===== config.mk =====
export PLATFORM = asap7
export DESIGN_NAME = axil_decoder_addr_wr
export DESIGN_NICKNAME = d
export VERILOG_FILES = /design/src/rtl/axil_ic_pkg.sv /design/src/rtl/axil_addr_match.sv /design/src/rtl/axil_decoder_addr_wr.sv
export SDC_FILE = /design/constraint.sdc
export NUM_CORES = 1
export LEC_CHECK = 0
export BUFFER_PORTS_ARGS = -buffer_cell BUFx2_ASAP7_75t_R
export CELL_PAD_IN_SITES_DETAIL_PLACEMENT = 0
export CELL_PAD_IN_SITES_GLOBAL_PLACEMENT = 1
export CORE_ASPECT_RATIO = 1.25
export CORE_MARGIN = 1
export CORE_UTILIZATION = 25
export CORNER = TC
export DETAILED_ROUTE_END_ITERATION = 10
export PLACE_DENSITY_LB_ADDON = 0.1
export SLEW_MARGIN = 10
export SYNTH_ARGS = -nofsm -noshare
export SYNTH_HDL_FRONTEND = slang
export SYNTH_SLANG_ARGS = --single-unit
export TNS_END_PERCENT = 20

===== constraint.sdc =====
# times in ps, capacitances in fF
create_clock -name aclk -period 350 [get_ports aclk]
set_input_delay 0 -clock aclk [delete_from_list [all_inputs] [get_ports aclk]]
set_output_delay 0 -clock aclk [all_outputs]
set_load 1 [all_outputs]

===== src/rtl/axil_ic_pkg.sv =====
// Shared AXI-Lite interconnect definitions, used by both the read and write address decoders.
package axil_ic_pkg;

    typedef enum logic [1:0] {
        IDLE = 2'd0,
        HAND = 2'd1,
        RESP = 2'd2
    } axil_state_e;

endpackage


===== src/rtl/axil_addr_match.sv =====
// Combinational region match with lowest-index priority; bit NUMBER_SLAVE flags a decode miss.
module axil_addr_match #(
    parameter int NUMBER_SLAVE = 4,
    parameter int AXI_ADDR_WIDTH = 32,
    parameter logic [AXI_ADDR_WIDTH-1:0] AXI_ADDR_OFFSET [NUMBER_SLAVE] = '{default: '0},
    parameter logic [AXI_ADDR_WIDTH-1:0] AXI_ADDR_RANGE [NUMBER_SLAVE] = '{default: AXI_ADDR_WIDTH'(1)}
) (
    input  logic [AXI_ADDR_WIDTH-1:0] addr,
    output logic [NUMBER_SLAVE:0]     hit
);

    logic [NUMBER_SLAVE-1:0] raw_hit;
    logic                    taken;

    // One extra bit on the upper bound keeps a region ending at the top of the map from wrapping to 0.
    always_comb begin
        raw_hit = '0;
        for (int i = 0; i < NUMBER_SLAVE; i++) begin
            raw_hit[i] = ({1'b0, addr} >= {1'b0, AXI_ADDR_OFFSET[i]}) &&
                         ({1'b0, addr} <  ({1'b0, AXI_ADDR_OFFSET[i]} + {1'b0, AXI_ADDR_RANGE[i]}));
        end
    end

    always_comb begin
        hit   = '0;
        taken = 1'b0;
        for (int i = 0; i < NUMBER_SLAVE; i++) begin
            if (raw_hit[i] && !taken) begin
                hit[i] = 1'b1;
                taken  = 1'b1;
            end
        end
        if (!taken) begin
            hit[NUMBER_SLAVE] = 1'b1;
        end
    end

endmodule


===== src/rtl/axil_decoder_addr_wr.sv =====
// AXI-Lite write-path decoder: latches a one-hot route on AW and holds it until the B response.
// Optional response watchdog enabled by defining AXIL_DEC_WR_TIMEOUT_EN.
module axil_decoder_addr_wr
    import axil_ic_pkg::*;
#(
    parameter int NUMBER_SLAVE = 4,
    parameter int AXI_ADDR_WIDTH = 32,
    parameter logic [AXI_ADDR_WIDTH-1:0] AXI_ADDR_OFFSET [NUMBER_SLAVE] = '{default: '0},
    parameter logic [AXI_ADDR_WIDTH-1:0] AXI_ADDR_RANGE [NUMBER_SLAVE] = '{default: AXI_ADDR_WIDTH'(1)},
    parameter int TIMEOUT_CYCLES = 1024
) (
    input  logic                      aclk,
    input  logic                      areset,
    input  logic [AXI_ADDR_WIDTH-1:0] addr,
    input  logic                      m_axil_awvalid,
    input  logic                      m_axil_awready,
    input  logic                      m_axil_wvalid,
    input  logic                      m_axil_wready,
    input  logic                      m_axil_bvalid,
    input  logic                      m_axil_bready,
    output logic [NUMBER_SLAVE:0]     slv_valid,
    output logic                      aw_open,
    output logic                      w_open,
    output logic                      timeout
);

    if (TIMEOUT_CYCLES < 1) begin : g_bad_timeout
        $error("TIMEOUT_CYCLES must be at least 1");
    end

    axil_state_e           state, state_nxt;
    logic [NUMBER_SLAVE:0] hit;
    logic [NUMBER_SLAVE:0] slv_nxt;
    logic                  aw_nxt, w_nxt;
    logic                  aw_hs, w_hs, b_hs;
    logic                  wd_expire;

    axil_addr_match #(
        .NUMBER_SLAVE   (NUMBER_SLAVE),
        .AXI_ADDR_WIDTH (AXI_ADDR_WIDTH),
        .AXI_ADDR_OFFSET(AXI_ADDR_OFFSET),
        .AXI_ADDR_RANGE (AXI_ADDR_RANGE)
    ) u_match (
        .addr(addr),
        .hit (hit)
    );

    assign aw_hs = aw_open && m_axil_awvalid && m_axil_awready;
    assign w_hs  = w_open && m_axil_wvalid && m_axil_wready;
    assign b_hs  = m_axil_bvalid && m_axil_bready;

    // Route is captured only from IDLE, so addr changes during HAND/RESP never disturb it.
    always_comb begin
        state_nxt = state;
        slv_nxt   = slv_valid;
        aw_nxt    = aw_open;
        w_nxt     = w_open;
        case (state)
            IDLE: begin
                if (m_axil_awvalid) begin
                    state_nxt = HAND;
                    slv_nxt   = hit;
                    aw_nxt    = 1'b1;
                    w_nxt     = 1'b1;
                end
            end
            HAND: begin
                if (aw_hs) aw_nxt = 1'b0;
                if (w_hs)  w_nxt  = 1'b0;
                if (!aw_nxt && !w_nxt) state_nxt = RESP;
            end
            RESP: begin
                if (b_hs || wd_expire) begin
                    state_nxt = IDLE;
                    slv_nxt   = '0;
                end
            end
            default: begin
                state_nxt = IDLE;
                slv_nxt   = '0;
                aw_nxt    = 1'b0;
                w_nxt     = 1'b0;
            end
        endcase
    end

    always_ff @(posedge aclk) begin
        if (areset) begin
            state     <= IDLE;
            slv_valid <= '0;
            aw_open   <= 1'b0;
            w_open    <= 1'b0;
        end else begin
            state     <= state_nxt;
            slv_valid <= slv_nxt;
            aw_open   <= aw_nxt;
            w_open    <= w_nxt;
        end
    end

`ifdef AXIL_DEC_WR_TIMEOUT_EN
    localparam int CNT_W = (TIMEOUT_CYCLES > 2) ? $clog2(TIMEOUT_CYCLES) : 1;
    localparam logic [CNT_W-1:0] CNT_LAST = CNT_W'(TIMEOUT_CYCLES - 1);

    logic [CNT_W-1:0] wd_cnt;

    // Counts RESP cycles; leaving RESP (or never entering it) holds the count at zero.
    always_ff @(posedge aclk) begin
        if (areset || state != RESP) begin
            wd_cnt <= '0;
        end else begin
            wd_cnt <= wd_cnt + 1'b1;
        end
    end

    assign wd_expire = (state == RESP) && (wd_cnt == CNT_LAST);
`else
    assign wd_expire = 1'b0;
`endif

    // A B handshake arriving in the expiry cycle wins; no abort is signalled then.
    assign timeout = wd_expire && !b_hs;

endmodule


==> flow_metrics.tcl, run 1 <==
set metrics [dict create \
    layout_commonest_cell "BUFx2" \
    p_leak_nw 7.557 \
    detailroute.wirelength.m4_um 17 \
    synth.distinct_cells 21 \
    grt_pass1_wl_um 283 \
    max_freq_mhz 4212 \
    required_ps 383 \
    whs_ps 11.04 \
    clkTransAtPathRegs_ps 14 \
    ys_warn_count 1 \
    initial_core_util_pct 26.85 \
    fp.dieH_um 7.420 \
    wl_m3_um 60 \
    cts_made_buffers 3 \
    end_kind "flip-flop" \
    drive_gt1_share_pct 55.10 \
    critPathLaunchType "flip-flop" \
    cts_tree "done" \
    clock-sinks 6 \
    timing.final.crit_period_ps 237.4 \
    dieArea_sq_um 47.01 \
    slew_headroom_pct 76.70 \
    finalSetupViolCount 0 \
    placeableCoreArea_sq_um 21.88 \
    min_period_over_period_pct 67.84 \
    tns_ps 0 \
    drt-m2-wl_um 43 \
    max-clock-path-buffers 2 \
    slowest_delay_ps 81 \
    hold_path_class "in -> reg" \
    root_buffer "BUFx2" \
    grt_overflow 0 \
    worstSkewPairLatency_ps 36 \
    vias 657 \
    drv_cap 0 \
    postCtsSetupRepairBufs 0 \
    startpoint "state[1]$_SDFFE_PP0P_" \
    n_antenna_cell 0 \
    hpwl_um 153.7 \
    cp_max_fo 8 \
    gp_congestion 0.4773 \
    hold_viol_final 0 \
    final_cell_mix "BUFx2, DFFHQNx1" \
    drt-pass1-iter-count 2 \
    ir_worst_vdd_mv 2.565 \
    post_synth.cell_area_avg_sq_um 0.1152 \
    path_cells "NAND2x1, OA211x2, OR3x1, AO21x1, AND2x2" \
    synthCells 51 \
    drcViolationCount 0 \
    fin_nets 140 \
    numPortBuffers 43 \
    area_delta_synth_final_pct 74.43 \
    die_w_um 6.336 \
    vias_per_cell 4.831 \
    grt_setup_unrepaired "false" \
    worstHoldStart "areset" \
    p_per_area_mw_per_mm2 7299 \
    grt_max_degree 9 \
    drt_wl_total_um 164 \
    drt_iter0_drc 13 \
    rows 19 \
    outcome "completed" \
    cts-htree-levels 1 \
    slowest_stage "DFFHQNx1" \
    grt_use_total_pct 4.715 \
    ioPinCount 48 \
    cp.arrival_ps 271 \
    rr_startpoint "state[1]$_SDFFE_PP0P_" \
    worstMarginPinSlew_ps 74.54 \
    ys_seq_area_share_pct 29.78 \
    worstSetupPathType "reg -> reg" \
    syn_area_sq_um 5.876 \
    maxSlewViolCount 0 \
    clock_skew_ps 1.829 \
    grt_pass1_vias 810 \
    antenna_left 0 \
    ys_ff_latch 6 \
    routedWlPerCell_um 1.206 \
]
-- critical path: cells and delay by family, from the launching register on --
kind               cells  cell delay (ps)
DFF                    1               81
and+or+nand+nor        3               81
AOI/OAI and AO/OA      2               72
-- final cells by class --
| type | instances | area [sq um] |
|---|---|---|
| Inverter | 5 | 0.2187 |
| Multi-Input combinational cell | 34 | 3.426 |
| Timing Repair Buffer | 46 | 3.353 |
| Clock buffer | 3 | 0.2187 |
| Sequential cell | 6 | 1.750 |
| Tap cell | 38 | 1.108 |
| Fill cell | 137 | 11.63 |
| Tie cell | 4 | 0.1750 |
-- routing by layer --
layer	global-route usage, %	share of wire [%]	up-vias
M1	-	-	271
M5	6.596	26	0
M4	3.223	10	37
M3	7.502	37	58
M6	0	0	0
M7	0	0	-
M2	6.698	26	291
-- flip-flops by register name (all words and copies together) (netlist names) --
name       count
aw_open        1
state          2
slv_valid      2
w_open         1
-- metrics by stage --
stage / power, mW / cell area (sq um) / worst slack (ps) / util [%] / cells
after floorplan: 0.04948 / 6.007 / 138.5 / - / 54
after global placement: 0.05811 / 9.812 / 117.7 / 44.84 / 130
after detailed placement: 0.05823 / 9.812 / 116.2 / 44.84 / 130
after CTS: 0.07529 / 10.25 / 113.9 / 46.84 / 136
after global routing: 0.07816 / 10.25 / 104.0 / 46.84 / 136
final: 0.07481 / 10.25 / 112.6 / 46.84 / 136
-- where the power goes --
part	switching [mW]	total, mW	internal (mW)	leakage, nW
logic	0.0119	0.0280	0.0162	6.00
registers	0.00444	0.0306	0.0262	1.35
clock network	0.00749	0.0162	0.00870	0.205
total	0.0238	0.0748	0.0510	7.56
-- Yosys cell counts, drive strengths merged --
| cell type | instances | area [sq um] |
|---|---|---|
| TIELO | 1 | 0.04374 |
| NAND2 | 4 | 0.3499 |
| AND4 | 1 | 0.1021 |
| OR2 | 1 | 0.08748 |
| OR4 | 6 | 0.6269 |
| AND3 | 1 | 0.08748 |
| AND2 | 1 | 0.08748 |
| OA211 | 1 | 0.1166 |
| AOI21 | 5 | 0.5832 |
| NOR2 | 2 | 0.1750 |
| OR5 | 2 | 0.2333 |
| AO21 | 2 | 0.1750 |
| OAI21 | 1 | 0.1166 |
| BUF | 5 | 0.4374 |
| DFFHQN | 6 | 1.750 |
| OA21 | 1 | 0.1021 |
| INV | 5 | 0.2187 |
| OAI22 | 1 | 0.1458 |
| OR3 | 5 | 0.4374 |
-- kinds of logic (layout without fill, tap and decap cells) --
group                  after synthesis  in the layout  share of synthesized area, %
AO/OA/AOI/OAI                       11             11                         21.09
AND/OR/NAND/NOR                     23             23                         37.22
flip-flops                           6              6                         29.78
other                                1              4                        0.7444
buffers and inverters               10             54                         11.17
-- timing repair --
action                    4_1_cts  5_1_grt
hold buffers                    3        0
gates resized for setup         0        0
hold endpoints to repair        2        0
-- worst paths after layout --
check	end	slack, ps	cells after the start
worst max-delay path	state[0]$_SDFFE_PP0P_	113	5
worst min-delay path	w_open$_SDFFE_PP0P_	11	4
worst max register to register	state[0]$_SDFFE_PP0P_	113	5
worst min register to register	slv_valid[0]$_SDFFE_PP0P_	52	1
Note: power is estimated with default switching activity, not from simulation.
==> run 2: changes to the inputs <==
--- a/config.mk
+++ b/config.mk
@@ -5,12 +5,13 @@
 export SDC_FILE = /design/constraint.sdc
 export NUM_CORES = 1
 export LEC_CHECK = 0
+export ABC_AREA = 1
 export BUFFER_PORTS_ARGS = -buffer_cell BUFx2_ASAP7_75t_R
 export CELL_PAD_IN_SITES_DETAIL_PLACEMENT = 0
 export CELL_PAD_IN_SITES_GLOBAL_PLACEMENT = 1
 export CORE_ASPECT_RATIO = 1.25
 export CORE_MARGIN = 1
-export CORE_UTILIZATION = 25
+export CORE_UTILIZATION = 29
 export CORNER = TC
 export DETAILED_ROUTE_END_ITERATION = 10
 export PLACE_DENSITY_LB_ADDON = 0.1
==> constraint.sdc (replaced) <==
# times in ps, capacitances in fF
create_clock -name aclk -period 245 [get_ports aclk]
set_input_delay 0 -clock aclk [delete_from_list [all_inputs] [get_ports aclk]]
set_output_delay 0 -clock aclk [all_outputs]
set_load 1 [all_outputs]
==> flow_metrics.tcl, run 2 <==
set metrics [dict create \
    grt_setup_unrepaired "false" \
    worstMarginPinSlew_ps 69.80 \
    rrSetupSlack_ps 49 \
    drive_gt1_share_pct 48.44 \
    rr_startpoint "state[1]$_SDFFE_PP0P_" \
    die_w_um 6.863 \
    outcome "completed" \
    post_synth.cell_area_avg_sq_um 0.1058 \
    grt_overflow 0 \
    layout_commonest_cell "BUFx2" \
    ys_warn_count 1 \
    postCtsSetupRepairBufs 0 \
    root_buffer "BUFx2" \
    top_regs "slv_valid x2, state x2" \
    timing.final.crit_period_ps 195.8 \
    hold_viol_final 0 \
    seq_area_sq_um 1.750 \
    maxSlewViolCount 0 \
    fin_nets 170 \
    rows 22 \
    n_antenna_cell 0 \
    cts_tree "done" \
    initial_core_util_pct 30.03 \
    synth.top_cells.by_count "NOR2x1, NAND2x1, INVx1" \
    ys_ff_latch 6 \
    finalPower_mw 0.1009 \
    top_layer "M5" \
    drt_iter0_drc 9 \
    placed_cells 166 \
    grt_pass1_vias 826 \
    p_per_area_mw_per_mm2 7658 \
    p_leak_nw 9.667 \
    min_period_over_period_pct 79.92 \
    hold_depth 4 \
    synthCells 81 \
    placeableCoreArea_sq_um 28.55 \
    ir_worst_vdd_mv 3.393 \
    hold_buffers 3 \
    drt-pass1-iter-count 2 \
    drt-m2-wl_um 48 \
    hold_path_class "in -> reg" \
    syn_area_sq_um 8.573 \
    hpwl_um 163.1 \
    r2r-end "slv_valid[4]$_SDFFE_PP0P_" \
    ys_seq_area_share_pct 20.41 \
    slew_headroom_pct 78.19 \
    finalInstanceArea_sq_um 13.18 \
    async_reset_ff_share_pct 0 \
    yosysTopAreaCellShare_pct 20.41 \
    worstSetupPathType "reg -> reg" \
    whs_ps 1.027 \
    cp_max_fo 5 \
    final_cell_mix "BUFx2, NOR2x1, NAND2x1" \
    wl_m3_um 75 \
    area_delta_synth_final_pct 53.74 \
    cts_made_buffers 3 \
    yosys.area.top_type "DFFHQNx1" \
    synth.most_common_cell "NOR2x1" \
    fp.dieH_um 8.079 \
    cts-htree-levels 1 \
    grt_pass1_wl_um 289 \
    vias_per_cell 4.320 \
    worstSkewPairLatency_ps 35 \
    multi_input_area_sq_um 5.788 \
    drcViolationCount 0 \
    synth_area_leaders "DFFHQNx1, NOR2x1, NAND2x1" \
    max-clock-path-buffers 2 \
    hold_path_end "aw_open$_SDFFE_PP0P_" \
    gp_congestion 0.4830 \
    clock_skew_ps 1.652 \
    drv_cap 0 \
    grt_max_degree 6 \
    ctsResizeCount 0 \
    dieArea_sq_um 55.45 \
    detailroute.wirelength.m4_um 16 \
    routedWlPerCell_um 0.9651 \
    max_freq_mhz 5107 \
    tns_ps 0 \
    synth.distinct_cells 18 \
    clkTransAtPathRegs_ps 13 \
    clock-sinks 6 \
    cp.arrival_ps 219 \
    antenna_left 0 \
    critPathLaunchType "flip-flop" \
    required_ps 268 \
    grt_use_total_pct 3.969 \
    finalSetupViolCount 0 \
    synthFlopType "DFFHQNx1" \
    startpoint "state[1]$_SDFFE_PP0P_" \
    end_kind "flip-flop" \
    ioPinCount 48 \
    vias 743 \
    numPortBuffers 43 \
    drt_wl_total_um 166 \
    place_area_sq_um 12.74 \
    fin_cells 172 \
    r2r_cells 6 \
    n_fill_cell 181 \
    worstHoldStart "m_axil_awready" \
]
-- run 2: worst max-delay path by stage --
stage,end,slack [ps],cells past startpoint
3_5_place_dp,slv_valid[4]$_SDFFE_PP0P_,44,6
4_1_cts,slv_valid[4]$_SDFFE_PP0P_,49,6
2_1_floorplan,state[1]$_SDFFE_PP0P_,52,6
5_1_grt,state[1]$_SDFFE_PP0P_,44,6
3_3_place_gp,state[1]$_SDFFE_PP0P_,47,6
6_report,slv_valid[4]$_SDFFE_PP0P_,49,6
-- run 2: area by class of cell --
cell class / instances / share of cell area, %
clock buffers: 3 / 1.659
inverters: 12 / 4.646
multi-input cells: 57 / 43.92
flip-flops and latches: 6 / 13.27
well taps: 44 / 9.735
tie cells: 4 / 1.327
repair buffers: 46 / 25.44
-- run 2: logic make-up after synthesis --
kind of cell	count (synthesis)	share of synthesized area (%)
compound gates	12	17.01
buf+inv	17	11.56
flops	6	20.41
other cells	1	0.5102
simple gates	45	50.51
-- run 2: per-layer routing --
metal | vias up | track usage [%]
M3 | 52 | 7.778
M5 | 0 | 4.238
M6 | 0 | 0
M4 | 27 | 1.837
M1 | 332 | -
M2 | 332 | 5.812
M7 | - | 0
-- run 2: worst max-delay path, stage by stage (launching register included) --
cell and delay (ps):
DFFHQNx1 79, INVx3 18, NAND2x1 15, OAI21x1 15
AOI21x1 23, NAND2x1 17, NAND2x2 14
-- run 2: per-stage QoR --
stage,setup slack (ps),util (%)
after floorplan,51.64,-
after global routing,44.05,46.17
final,49.18,46.17
after CTS,49.35,46.17
after global placement,47.22,44.64
after detailed placement,44.17,44.64
-- run 2: power breakdown --
group / total (mW) / internal (mW) / switching [mW]
clock network: 0.0225 / 0.0124 / 0.0101
registers: 0.0376 / 0.0339 / 0.00370
logic: 0.0409 / 0.0198 / 0.0211
